$ cat config.mk
export PLATFORM = asap7
export DESIGN_NAME = mem_bus_arbiter
export DESIGN_NICKNAME = d
export VERILOG_FILES = /design/src/rtl/mem_bus_pkg.sv /design/src/rtl/rr_arbiter2.sv /design/src/rtl/mem_bus_arbiter.sv
export SDC_FILE = /design/constraint.sdc
export NUM_CORES = 1
export LEC_CHECK = 0
export BUFFER_PORTS_ARGS = -buffer_cell BUFx2_ASAP7_75t_R
export CORE_MARGIN = 0.5
export CORE_UTILIZATION = 40
export CORNER = WC
export DETAILED_ROUTE_END_ITERATION = 10
export GPL_TIMING_DRIVEN = 0
export PLACE_DENSITY = 0.71
export RECOVER_POWER = 50
export SYNTH_ARGS = -nofsm -noshare
export SYNTH_HDL_FRONTEND = slang
export SYNTH_SLANG_ARGS = --single-unit
$ cat constraint.sdc
# times in ps, capacitances in fF
create_clock -name clk -period 350 [get_ports clk]
set_input_delay 0 -clock clk [delete_from_list [all_inputs] [get_ports clk]]
set_output_delay 0 -clock clk [all_outputs]
set_load 2 [all_outputs]
$ cat src/rtl/mem_bus_pkg.sv
// -----------------------------------------------------------------------------
// mem_bus_pkg: shared state encoding, decode and owner constants for the bus arbiter
// Rev 1.0
// -----------------------------------------------------------------------------
`default_nettype none

package mem_bus_pkg;

  typedef enum logic [1:0] {
    IDLE   = 2'd0,
    SETUP  = 2'd1,
    ACCESS = 2'd2,
    DONE   = 2'd3
  } state_t;

  localparam logic [1:0] RAM_REGION = 2'b11;
  localparam logic       OWNER_CPU  = 1'b0;
  localparam logic       OWNER_DMA  = 1'b1;

  function automatic logic is_ram(input logic [1:0] top_bits);
    return (top_bits == RAM_REGION);
  endfunction

endpackage

`default_nettype wire

$ cat src/rtl/rr_arbiter2.sv
// -----------------------------------------------------------------------------
// rr_arbiter2: two-input round-robin grant with the registered owner bit
// Rev 1.0
// -----------------------------------------------------------------------------
`default_nettype none

module rr_arbiter2
  import mem_bus_pkg::*;
(
  input  logic clk,
  input  logic reset,
  input  logic req_cpu,
  input  logic req_dma,
  input  logic grant_en,
  output logic grant_valid,
  output logic grant_id,
  output logic owner
);

  logic r_owner;

  // On a tie the port that did not own the bus last time wins.
  always_comb begin
    grant_valid = req_cpu | req_dma;
    grant_id    = OWNER_CPU;
    if (req_cpu && req_dma)
      grant_id = ~r_owner;
    else if (req_dma)
      grant_id = OWNER_DMA;
  end

  always_ff @(posedge clk or negedge reset) begin
    if (!reset)
      r_owner <= OWNER_DMA;
    else if (grant_en && grant_valid)
      r_owner <= grant_id;
  end

  assign owner = r_owner;

endmodule

`default_nettype wire

$ cat src/rtl/mem_bus_arbiter.sv
// -----------------------------------------------------------------------------
// mem_bus_arbiter: CPU/DMA sharing of the ROM+RAM bus with decode and strobe sequencing
// Rev 1.0
// -----------------------------------------------------------------------------
`default_nettype none

module mem_bus_arbiter
  import mem_bus_pkg::*;
#(
  parameter int ADDR_W      = 13,
  parameter int DATA_W      = 8,
  parameter int WAIT_STATES = 1
) (
  input  logic              clk,
  input  logic              reset,
  input  logic              cpu_req,
  input  logic              cpu_wr,
  input  logic [ADDR_W-1:0] cpu_addr,
  input  logic [DATA_W-1:0] cpu_wdata,
  output logic [DATA_W-1:0] cpu_rdata,
  output logic              cpu_ack,
  output logic              cpu_err,
  input  logic              dma_req,
  input  logic              dma_wr,
  input  logic [ADDR_W-1:0] dma_addr,
  input  logic [DATA_W-1:0] dma_wdata,
  output logic [DATA_W-1:0] dma_rdata,
  output logic              dma_ack,
  output logic              dma_err,
  output logic [ADDR_W-1:0] mem_addr,
  output logic [DATA_W-1:0] mem_wdata,
  output logic              mem_data_oe,
  input  logic [DATA_W-1:0] mem_rdata,
  output logic              mem_rd,
  output logic              mem_wr,
  output logic              ram_sel,
  output logic              rom_sel,
  output logic              owner,
  output logic              busy
);

  localparam logic [2:0] c_WAIT_LAST = 3'(WAIT_STATES);

  state_t            r_state;
  state_t            w_state_nxt;
  logic [2:0]        r_cnt;
  logic [2:0]        w_cnt_nxt;
  logic              r_wr;
  logic              w_grant_valid;
  logic              w_grant_id;
  logic              w_grant_en;
  logic              w_last;
  logic [ADDR_W-1:0] w_win_addr;
  logic [DATA_W-1:0] w_win_wdata;
  logic              w_win_wr;
  logic              w_done_nxt;

  assign w_grant_en = (r_state == IDLE);

  rr_arbiter2 u_rr (
    .clk         (clk),
    .reset       (reset),
    .req_cpu     (cpu_req),
    .req_dma     (dma_req),
    .grant_en    (w_grant_en),
    .grant_valid (w_grant_valid),
    .grant_id    (w_grant_id),
    .owner       (owner)
  );

  assign w_win_addr  = (w_grant_id == OWNER_DMA) ? dma_addr  : cpu_addr;
  assign w_win_wdata = (w_grant_id == OWNER_DMA) ? dma_wdata : cpu_wdata;
  assign w_win_wr    = (w_grant_id == OWNER_DMA) ? dma_wr    : cpu_wr;
  assign w_last      = (r_cnt == c_WAIT_LAST);

  always_comb begin
    w_state_nxt = r_state;
    w_cnt_nxt   = r_cnt;
    case (r_state)
      IDLE: begin
        if (w_grant_valid)
          w_state_nxt = SETUP;
      end
      SETUP: begin
        w_state_nxt = ACCESS;
        w_cnt_nxt   = 3'd0;
      end
      ACCESS: begin
        if (w_last)
          w_state_nxt = DONE;
        else if (r_cnt != 3'd7)
          w_cnt_nxt = r_cnt + 3'd1;
      end
      DONE: begin
        w_state_nxt = IDLE;
      end
      default: begin
        w_state_nxt = IDLE;
      end
    endcase
  end

  always_ff @(posedge clk or negedge reset) begin
    if (!reset) begin
      r_state <= IDLE;
      r_cnt   <= 3'd0;
    end else begin
      r_state <= w_state_nxt;
      r_cnt   <= w_cnt_nxt;
    end
  end

  // Transfer attributes latched at grant; sel and addr then hold until the next grant.
  always_ff @(posedge clk or negedge reset) begin
    if (!reset) begin
      r_wr      <= 1'b0;
      mem_addr  <= '0;
      mem_wdata <= '0;
      ram_sel   <= 1'b0;
      rom_sel   <= 1'b0;
    end else if (w_grant_en && w_grant_valid) begin
      r_wr      <= w_win_wr;
      mem_addr  <= w_win_addr;
      mem_wdata <= w_win_wdata;
      ram_sel   <= is_ram(w_win_addr[ADDR_W-1 -: 2]);
      rom_sel   <= !is_ram(w_win_addr[ADDR_W-1 -: 2]);
    end
  end

  assign w_done_nxt = (w_state_nxt == DONE);

  always_ff @(posedge clk or negedge reset) begin
    if (!reset) begin
      mem_rd  <= 1'b0;
      mem_wr  <= 1'b0;
      cpu_ack <= 1'b0;
      cpu_err <= 1'b0;
      dma_ack <= 1'b0;
      dma_err <= 1'b0;
    end else begin
      mem_rd  <= (w_state_nxt == ACCESS) && !r_wr;
      mem_wr  <= (w_state_nxt == ACCESS) && r_wr && ram_sel;
      cpu_ack <= w_done_nxt && (owner == OWNER_CPU);
      cpu_err <= w_done_nxt && (owner == OWNER_CPU) && r_wr && rom_sel;
      dma_ack <= w_done_nxt && (owner == OWNER_DMA);
      dma_err <= w_done_nxt && (owner == OWNER_DMA) && r_wr && rom_sel;
    end
  end

  // Only the owner's read register is touched, on the final ACCESS edge of a read.
  always_ff @(posedge clk or negedge reset) begin
    if (!reset) begin
      cpu_rdata <= '0;
      dma_rdata <= '0;
    end else if ((r_state == ACCESS) && w_last && !r_wr) begin
      if (owner == OWNER_CPU)
        cpu_rdata <= mem_rdata;
      else
        dma_rdata <= mem_rdata;
    end
  end

  assign busy        = (r_state != IDLE);
  assign mem_data_oe = ((r_state == SETUP) || (r_state == ACCESS)) && r_wr && ram_sel;

endmodule

`default_nettype wire

==> reports/metrics.cfg, run 1 <==
[status]
status = finished with violations
violations = negative setup slack

[global_route]
grt_overflow = 0
grt_pass1_vias = 3485
grt_max_degree = 31
grt_pass1_wl_mm = 1.54
track_usage_pct = 9.67

[critical_path]
rr_endpoint = dma_rdata[6]
rrSetupSlack_ps = -39
slowest_delay_ps = 106
cp-end-kind = register
r2r_cells = 7
worstPathRequired_ps = 413
critical_path_class = reg -> reg
critPathMaxFanout = 7
cp_slowest_cell = DFFASRHQNx1
r2r-start = r_state[1]
worstPathArrival_ps = 452
path_cells = BUFx6f > OR2x2 > OR5x1 > BUFx6f > BUFx12f > NAND2x2 > OA21x2
startpoint_type = register
cpMostUsedCell = BUFx6f

[detailed_routing]
drt_iter0_markers = 51
firstDrtPassIters = 2
postRouteAntennaNets = 0
wirelength_um = 943
viasPerCell = 5.78
route.m4.wl_um = 105
vias = 3582
wl_m3_um = 481
drcViolationCount = 0
wl_per_cell_um = 1.52
m2_length_um = 333

[layout]
layout.nets = 603
area_growth_pct = 54.7
diodes = 0
drive_gt1_share_pct = 56.0
nFillCells = 511
fin_cells = 620

[clock_tree]
clkSinkCount = 52
clk_latency_ps = 88
clk_pin_slew_ps = 73
cts-root-buf = BUFx2
cts_tree = done
htreeDepth = 2
clock_path_buffers = 2
cts_buffers = 5

[floorplanning]
die_w_um = 10.9
die_height_um = 10.9
die_area_um2 = 120
core-area_um2 = 96.1
start_util_pct = 41.2
fp-row-count = 36
io_pins = 104

[sta]
finalHoldViolations = 0
relSlewSlack_pct = 37.4
min_period_over_period_pct = 111
tightest_slew_ps = 200
period_minus_slack_ps = 389
skew_ps = 11.6
rsz0062_at_grt = true
timing.final.max_slew_violations = 0
max_clock_freq_ghz = 2.57
setup_viol = 39
setup_slack_ps = -38.6

[logic_synthesis]
synth_common_cells = INVx1 (58), DFFASRHQNx1 (52), NAND2x1 (33), OA21x2 (30), AO21x1 (28)
yosys-top-cells-area = DFFASRHQNx1 (50%), OA21x2 (7.7%), NAND2x1 (7.3%), OA211x2 (6.8%), INVx1 (6.4%)
synth_most_common_cell = INVx1
yosysTopAreaCell = DFFASRHQNx1
synth-seq-cells = 52
synth-async-reset-ratio_pct = 100
synth_area_um2 = 39.5
ys.flop_type = DFFASRHQNx1
yosysSeqAreaShare_pct = 49.9
synth_top_area_share_pct = 49.9
synth.distinct_cells = 27
yosys_warnings = 1
avgSynthCellArea_um2 = 0.138
syn-instance-count = 286

[min_path]
worstHoldStart = mem_rdata[3]
whs_endpoint = cpu_rdata[3]
min_path_type = in -> reg
hold_depth = 5

[place]
place_inst = 512
hpwl_um = 630
port_buffers = 102
gp_congestion = 0.601

[pwr]
p_leak_nw = 626
ir_drop_mv = 4.00
powerDensity_mw_per_mm2 = 13000
p_total_mw = 0.794

[job]
maxCapViolCount = 0

[placed cells by master (no fill, tap or decap), drive strengths merged, types with 2 or more instances in the layout]
cell type,synthesis,layout
AO21,28,28
AO22,3,3
AO32,2,2
OA21,30,30
INV,58,60
AOI21,2,2
AND3,6,6
OA211,23,23
OR4,2,2
AND2,3,3
NAND2,33,33
DFFASRHQN,52,52
OR3,3,3
OAI21,3,3
NOR2,8,8
BUF,23,232
TIEHI,1,52
[critical path, delay by kind of cell (launching register included)]
kind / cells / cell delay, ps
buffers and inverters: 3 / 107
DFF: 1 / 106
and+or+nand+nor: 3 / 117
AOI/OAI and AO/OA: 1 / 34
[kinds of logic (layout without fill, tap and decap cells)]
group / Yosys count / after routing / synth area share [%]
AO/OA/AOI/OAI: 92 / 92 / 24.2
buffers and inverters: 81 / 292 / 11.9
AND/OR/NAND/NOR: 58 / 58 / 13.1
flip-flops: 52 / 52 / 49.9
XOR/XNOR: 2 / 2 / 0.812
other: 1 / 52 / 0.111
[how the worst max path moves through the flow]
stage,startpoint,to
final,r_state[1],dma_rdata[6]
after global routing,r_state[1],dma_rdata[6]
after CTS,r_state[1],dma_rdata[5]
after detailed placement,r_wr,dma_rdata[5]
after global placement,r_wr,dma_rdata[6]
after floorplan,r_state[1],dma_rdata[5]
[power by group]
part           total (mW)  switching [mW]  internal (mW)
clock              0.0604          0.0437         0.0166
sequential          0.274          0.0464          0.228
combinational       0.459           0.210          0.249
total               0.794           0.300          0.494
[layer usage]
metal / share of wire [%] / vias to the layer above / global-route usage [%]
M1: - / 1386 / -
M2: 35 / 1910 / 20.4
M3: 51 / 245 / 20.4
M4: 11 / 41 / 4.13
M5: 2.3 / 0 / 2.24
M6: 0 / 0 / 0
M7: 0 / - / 0
[what timing repair did]
| action | 4_1_cts | 5_1_grt |
|---|---|---|
| pin swaps | 3 | 6 |
| hold buffers | 76 | 2 |
| endpoints found under the setup margin | 41 | 42 |
| setup buffers | 20 | 3 |
| gates cloned | 1 | 2 |
| resized for setup | 23 | 27 |
| hold endpoints to repair | 93 | 3 |
[layout make-up]
| type | instances | area (µm²) | share of cell area, % |
|---|---|---|---|
| flip-flops and latches | 52 | 19.7 | 32.2 |
| repair buffers | 207 | 15.7 | 25.6 |
| well taps | 72 | 2.10 | 3.43 |
| multi-input cells | 152 | 15.9 | 26.0 |
| inverters | 58 | 2.57 | 4.20 |
| plain buffers | 19 | 2.32 | 3.79 |
| clock inverters | 2 | 0.190 | 0.310 |
| clock buffers | 6 | 0.437 | 0.715 |
| tie cells | 52 | 2.27 | 3.72 |
[registers in the layout, summed over array words and instances, names as in the netlist]
name	cells
mem_addr	13
cpu_rdata	8
dma_rdata	8
mem_wdata	8
r_cnt	3
r_state	2
cpu_ack	1
cpu_err	1
dma_ack	1
dma_err	1
mem_rd	1
mem_wr	1
r_wr	1
ram_sel	1
rom_sel	1
u_rr.owner	1
[stage by stage]
step / worst slack, ps / hold WS (ps) / TNS, ps / cell area (µm²) / util, %
floorplan: -22.6 / -42.8 / -45.3 / 41.9 / -
global placement: -35.3 / 39.0 / -524 / 51.4 / 53.6
detailed placement: -35.4 / 20.2 / -609 / 51.8 / 53.9
CTS: -32.2 / 2.47 / -616 / 60.3 / 62.8
global route: -43.2 / 0.341 / -1223 / 61.1 / 63.6
finish: -38.6 / 6.91 / -937 / 61.1 / 63.6
(Power assumes the default switching activity.)
==> inputs of run 2 (changes only) <==
--- a/config.mk
+++ b/config.mk
@@ -11,8 +11,9 @@
 export CORNER = WC
 export DETAILED_ROUTE_END_ITERATION = 10
 export GPL_TIMING_DRIVEN = 0
-export PLACE_DENSITY = 0.71
+export PLACE_DENSITY = 0.68
 export RECOVER_POWER = 50
+export SETUP_SLACK_MARGIN = 10.0
 export SYNTH_ARGS = -nofsm -noshare
 export SYNTH_HDL_FRONTEND = slang
 export SYNTH_SLANG_ARGS = --single-unit
==> constraint.sdc (replaced) <==
# times in ps, capacitances in fF
create_clock -name clk -period 500 [get_ports clk]
set_input_delay 0 -clock clk [delete_from_list [all_inputs] [get_ports clk]]
set_output_delay 0 -clock clk [all_outputs]
set_load 2 [all_outputs]
==> run 2 against run 1 <==
Effect of this change:
- the flow now finishes without violations
- non-clock buffer count fell by 13
- clock power down 22%
- critical path depth is 1 lower
- largest power group unchanged
==> reports/metrics.cfg, run 2 (same netlist as run 1, synthesis figures left out) <==
[status]
status = finished clean

[place]
port_buffers = 102
hpwl_um = 625
gp_congestion = 0.560

[floorplanning]
core-area_um2 = 96.1
die_w_um = 10.9
fp-row-count = 36
die_height_um = 10.9
die_area_um2 = 120
io_pins = 104
start_util_pct = 41.2

[sta]
relSlewSlack_pct = 55.5
min_period_over_period_pct = 84.7
rsz0062_at_grt = false
timing.final.max_slew_violations = 0
tightest_slew_ps = 142
finalHoldViolations = 0
hold_ws_ps = 0.935
max_clock_freq_ghz = 2.36
setup_viol = 0
period_minus_slack_ps = 424
setup_tns_ps = 0
skew_ps = 11.7

[detailed_routing]
postRouteAntennaNets = 0
wirelength_um = 878
m2_length_um = 312
firstDrtPassIters = 4
route.m4.wl_um = 104
viasPerCell = 5.67
wl_per_cell_um = 1.45
wl_m3_um = 439
drt_iter0_markers = 89
vias = 3442
drcViolationCount = 0

[critical_path]
rr_endpoint = mem_addr[9]
critPathMaxFanout = 10
critical_path_class = reg -> reg
worstPathArrival_ps = 486
r2r-start = r_state[0]
worstPathRequired_ps = 563
rrSetupSlack_ps = 76
startpoint_type = register
r2r_cells = 6
cp-end-kind = register

[global_route]
grt_overflow = 0
track_usage_pct = 9.28
grt_pass1_wl_mm = 1.49
grt_max_degree = 21
grt_pass1_vias = 3422

[clock_tree]
clock_path_buffers = 2
htreeDepth = 2
clk_latency_ps = 88
clk_pin_slew_ps = 75
cts-root-buf = BUFx2
clkSinkCount = 52
cts_tree = done
cts_resized = 0
cts_buffers = 5
cts_setup_buffers = 0

[layout]
largest-register = mem_addr
final_cell_mix = BUFx2 (213), INVx1 (58), DFFASRHQNx1 (52), TIEHIx1 (52), NAND2x1 (33)
largest_reg_flops = 13
drive_gt1_share_pct = 52.5
mostFrequentLayoutCell = BUFx2
layout.nets = 590
area_growth_pct = 47.7
diodes = 0

[pwr]
ir_drop_mv = 3.01
p_leak_nw = 565
powerDensity_mw_per_mm2 = 9000

[job]
maxCapViolCount = 0

[min_path]
worstHoldStart = cpu_req
hold_depth = 4
whs_endpoint = u_rr.owner
min_path_type = in -> reg

run 2: final cells by class:
class / count / area, µm²
clock inverter: 2 / 0.160
timing repair buffer: 190 / 13.9
buffer: 23 / 2.10
inverter: 58 / 2.54
tie: 52 / 2.27
tap: 72 / 2.10
sequential: 52 / 19.7
fill: 521 / 37.7
multi-input combinational: 152 / 15.1
clock buffer: 6 / 0.569
run 2: through the flow:
stage	setup WS (ps)	instance area (µm²)	cells	utilization [%]	total power, mW
after global placement	103	51.3	511	53.4	0.458
after floorplan	116	41.8	337	-	0.386
after CTS	86.8	58.8	607	61.2	0.529
final	76.4	58.4	607	60.8	0.525
after global routing	60.4	58.4	607	60.8	0.548
after detailed placement	101	51.8	513	54.0	0.461
run 2: layer usage:
metal / share of wire [%] / vias to the layer above / GRT usage [%]
M2: 36 / 1810 / 20.1
M3: 50 / 228 / 19.2
M5: 2.5 / 0 / 2.10
M4: 12 / 44 / 3.96
M1: - / 1360 / -
M7: 0 / - / 0
M6: 0 / 0 / 0
run 2: worst max-delay path, stage by stage (launching register included):
cell         delay [ps]
DFFASRHQNx1         101
BUFx2                51
AND2x2               47
OAI21x1              39
BUFx2                83
OA21x2               49
BUFx2                26
run 2: where the power goes:
part | internal (mW) | switching (mW) | total [mW]
sequential | 0.160 | 0.0297 | 0.189
combinational | 0.153 | 0.135 | 0.288
clock | 0.0164 | 0.0310 | 0.0474
run 2: how the worst max path moves through the flow:
| stage | start | endpoint | slack (ps) | depth (start not counted) |
|---|---|---|---|---|
| final | r_state[0] | mem_addr[9] | 76 | 6 |
| after floorplan | r_state[1] | dma_rdata[5] | 116 | 7 |
| after global routing | r_state[0] | mem_addr[7] | 60 | 6 |
| after CTS | r_state[0] | mem_addr[9] | 87 | 6 |
| after global placement | r_state[1] | dma_rdata[6] | 103 | 7 |
| after detailed placement | r_state[1] | dma_rdata[5] | 101 | 7 |
run 2: repair_timing:
item	in CTS	in global routing
endpoints found under the setup margin	0	0
hold buffers	86	0
endpoints found under the hold margin	92	0
==> inputs of run 3 (changes only) <==
==> constraint.sdc (replaced) <==
# times in ps, capacitances in fF
create_clock -name clk -period 440 [get_ports clk]
set_input_delay 0 -clock clk [delete_from_list [all_inputs] [get_ports clk]]
set_output_delay 0 -clock clk [all_outputs]
set_load 2 [all_outputs]
==> run 3 against run 2 <==
Effect of this change:
- clock power up 14%
- highest routed layer unchanged
- critical path type unchanged
- first-iteration DRC count decreased by 9.0%
- via count down 0.15%
- global-route usage is the same
- clock skew fell by 0.22 ps
- largest power group unchanged
==> reports/metrics.cfg, run 3 (same netlist as run 1, synthesis figures left out) <==
[detailed_routing]
viasPerCell = 5.66
wirelength_um = 879
postRouteAntennaNets = 0
drcViolationCount = 0
wl_per_cell_um = 1.45
firstDrtPassIters = 4
m2_length_um = 313
drt_iter0_markers = 81
wl_m3_um = 439
vias = 3437
route.m4.wl_um = 104

[layout]
regArea_um2 = 19.7
largest_reg_flops = 13
final_cell_mix = BUFx2 (212), INVx1 (58), DFFASRHQNx1 (52), TIEHIx1 (52), NAND2x1 (33)
drive_gt1_share_pct = 52.5
nFillCells = 519
area_growth_pct = 47.8
largest-register = mem_addr
layout.nets = 590
mostFrequentLayoutCell = BUFx2
multi_input_area_um2 = 15.1
diodes = 0

[critical_path]
cpMostUsedCell = BUFx2
path_cells = BUFx6f > AND2x2 > OAI21x1 > BUFx2 > OA21x2 > BUFx2
worstPathArrival_ps = 476
startpoint_type = register
slowest_delay_ps = 108
rrSetupSlack_ps = 27
cp-end-kind = register
worstPathRequired_ps = 503
critPathMaxFanout = 10
cp_slowest_cell = DFFASRHQNx1
r2r-start = r_state[0]
critical_path_class = reg -> reg
rr_endpoint = mem_addr[9]
r2r_cells = 6

[floorplanning]
io_pins = 104
die_area_um2 = 120
die_height_um = 10.9
core-area_um2 = 96.1
die_w_um = 10.9
fp-row-count = 36
start_util_pct = 41.2

[pwr]
p_total_mw = 0.599
powerDensity_mw_per_mm2 = 10200
p_leak_nw = 567
ir_drop_mv = 3.42

[clock_tree]
clock_path_buffers = 2
clk_pin_slew_ps = 75
clk_latency_ps = 88
clkSinkCount = 52
cts_tree = done
htreeDepth = 2
cts_buffers = 5
cts-root-buf = BUFx2
cts_resized = 0

[place]
gp_congestion = 0.560
dp_slack_ps = 41.1
port_buffers = 102
hpwl_um = 625

[sta]
finalHoldViolations = 0
setup_tns_ps = 0
period_minus_slack_ps = 413
setup_viol = 0
skew_ps = 11.5
max_clock_freq_ghz = 2.42
setup_slack_ps = 27.1
rsz0062_at_grt = false
min_period_over_period_pct = 93.8
relSlewSlack_pct = 55.2
tightest_slew_ps = 143
timing.final.max_slew_violations = 0

[job]
maxCapViolCount = 0

[global_route]
grt_pass1_vias = 3422
grt_pass1_wl_mm = 1.49
grt_overflow = 0
grt_max_degree = 21
track_usage_pct = 9.28

[min_path]
min_path_type = in -> reg
whs_endpoint = u_rr.owner
hold_depth = 4
worstHoldStart = cpu_req

[status]
status = finished clean

==> run 3: cell count changes in the layout (fill, tap and decap cells not counted) <==
| cell | previous run | this run |
|---|---|---|
| BUFx2 | 213 | 212 |
| BUFx6f | 3 | 4 |
==> run 3: critical path, delay by kind of cell (launching register included) <==
family                 cells  cell delay [ps]
buffers and inverters      3              148
DFF                        1              108
AOI/OAI and AO/OA          2               88
and+or+nand+nor            1               40
==> run 3: layout make-up <==
class	count	share of cell area (%)
flip-flops and latches	52	33.7
multi-input cells	152	25.8
repair buffers	190	23.7
inverters	58	4.34
tie cells	52	3.89
plain buffers	23	3.72
well taps	72	3.59
clock buffers	6	0.973
clock inverters	2	0.274
==> run 3: power by group <==
part | total (mW) | internal (mW) | switching, mW
Clock | 0.0539 | 0.0186 | 0.0352
Sequential | 0.216 | 0.181 | 0.0341
Combinational | 0.329 | 0.175 | 0.154
Total | 0.599 | 0.375 | 0.223
==> run 3: worst max path at each step <==
stage,endpoint,from,slack [ps],cells past startpoint
after CTS,mem_addr[9],r_state[0],27,6
after global placement,dma_rdata[6],r_state[1],43,7
final,mem_addr[9],r_state[0],27,6
after detailed placement,dma_rdata[5],r_state[1],41,7
after global routing,mem_addr[7],r_state[0],12,6
after floorplan,dma_rdata[5],r_state[1],56,7
==> run 3: metrics by stage <==
step | hold slack, ps | instance area, µm² | utilization [%] | std cells
5_1_grt | 0.346 | 58.4 | 60.8 | 607
2_1_floorplan | -42.8 | 41.8 | - | 337
3_3_place_gp | 39.5 | 51.3 | 53.4 | 511
4_1_cts | 0.845 | 58.8 | 61.2 | 607
3_5_place_dp | 9.52 | 51.8 | 54.0 | 513
6_report | 0.906 | 58.4 | 60.8 | 607
==> run 3: timing repair <==
action	in CTS	in global routing
setup buffers	0	0
hold buffers	86	0
endpoints found under the hold margin	92	0
==> run 3: per-layer routing <==
metal / track usage (%) / vias to the layer above / share of wire (%)
M5: 2.10 / 0 / 2.5
M3: 19.2 / 224 / 50
M4: 3.96 / 44 / 12
M2: 20.1 / 1809 / 36
M6: 0 / 0 / 0
M7: 0 / - / 0
M1: - / 1360 / -
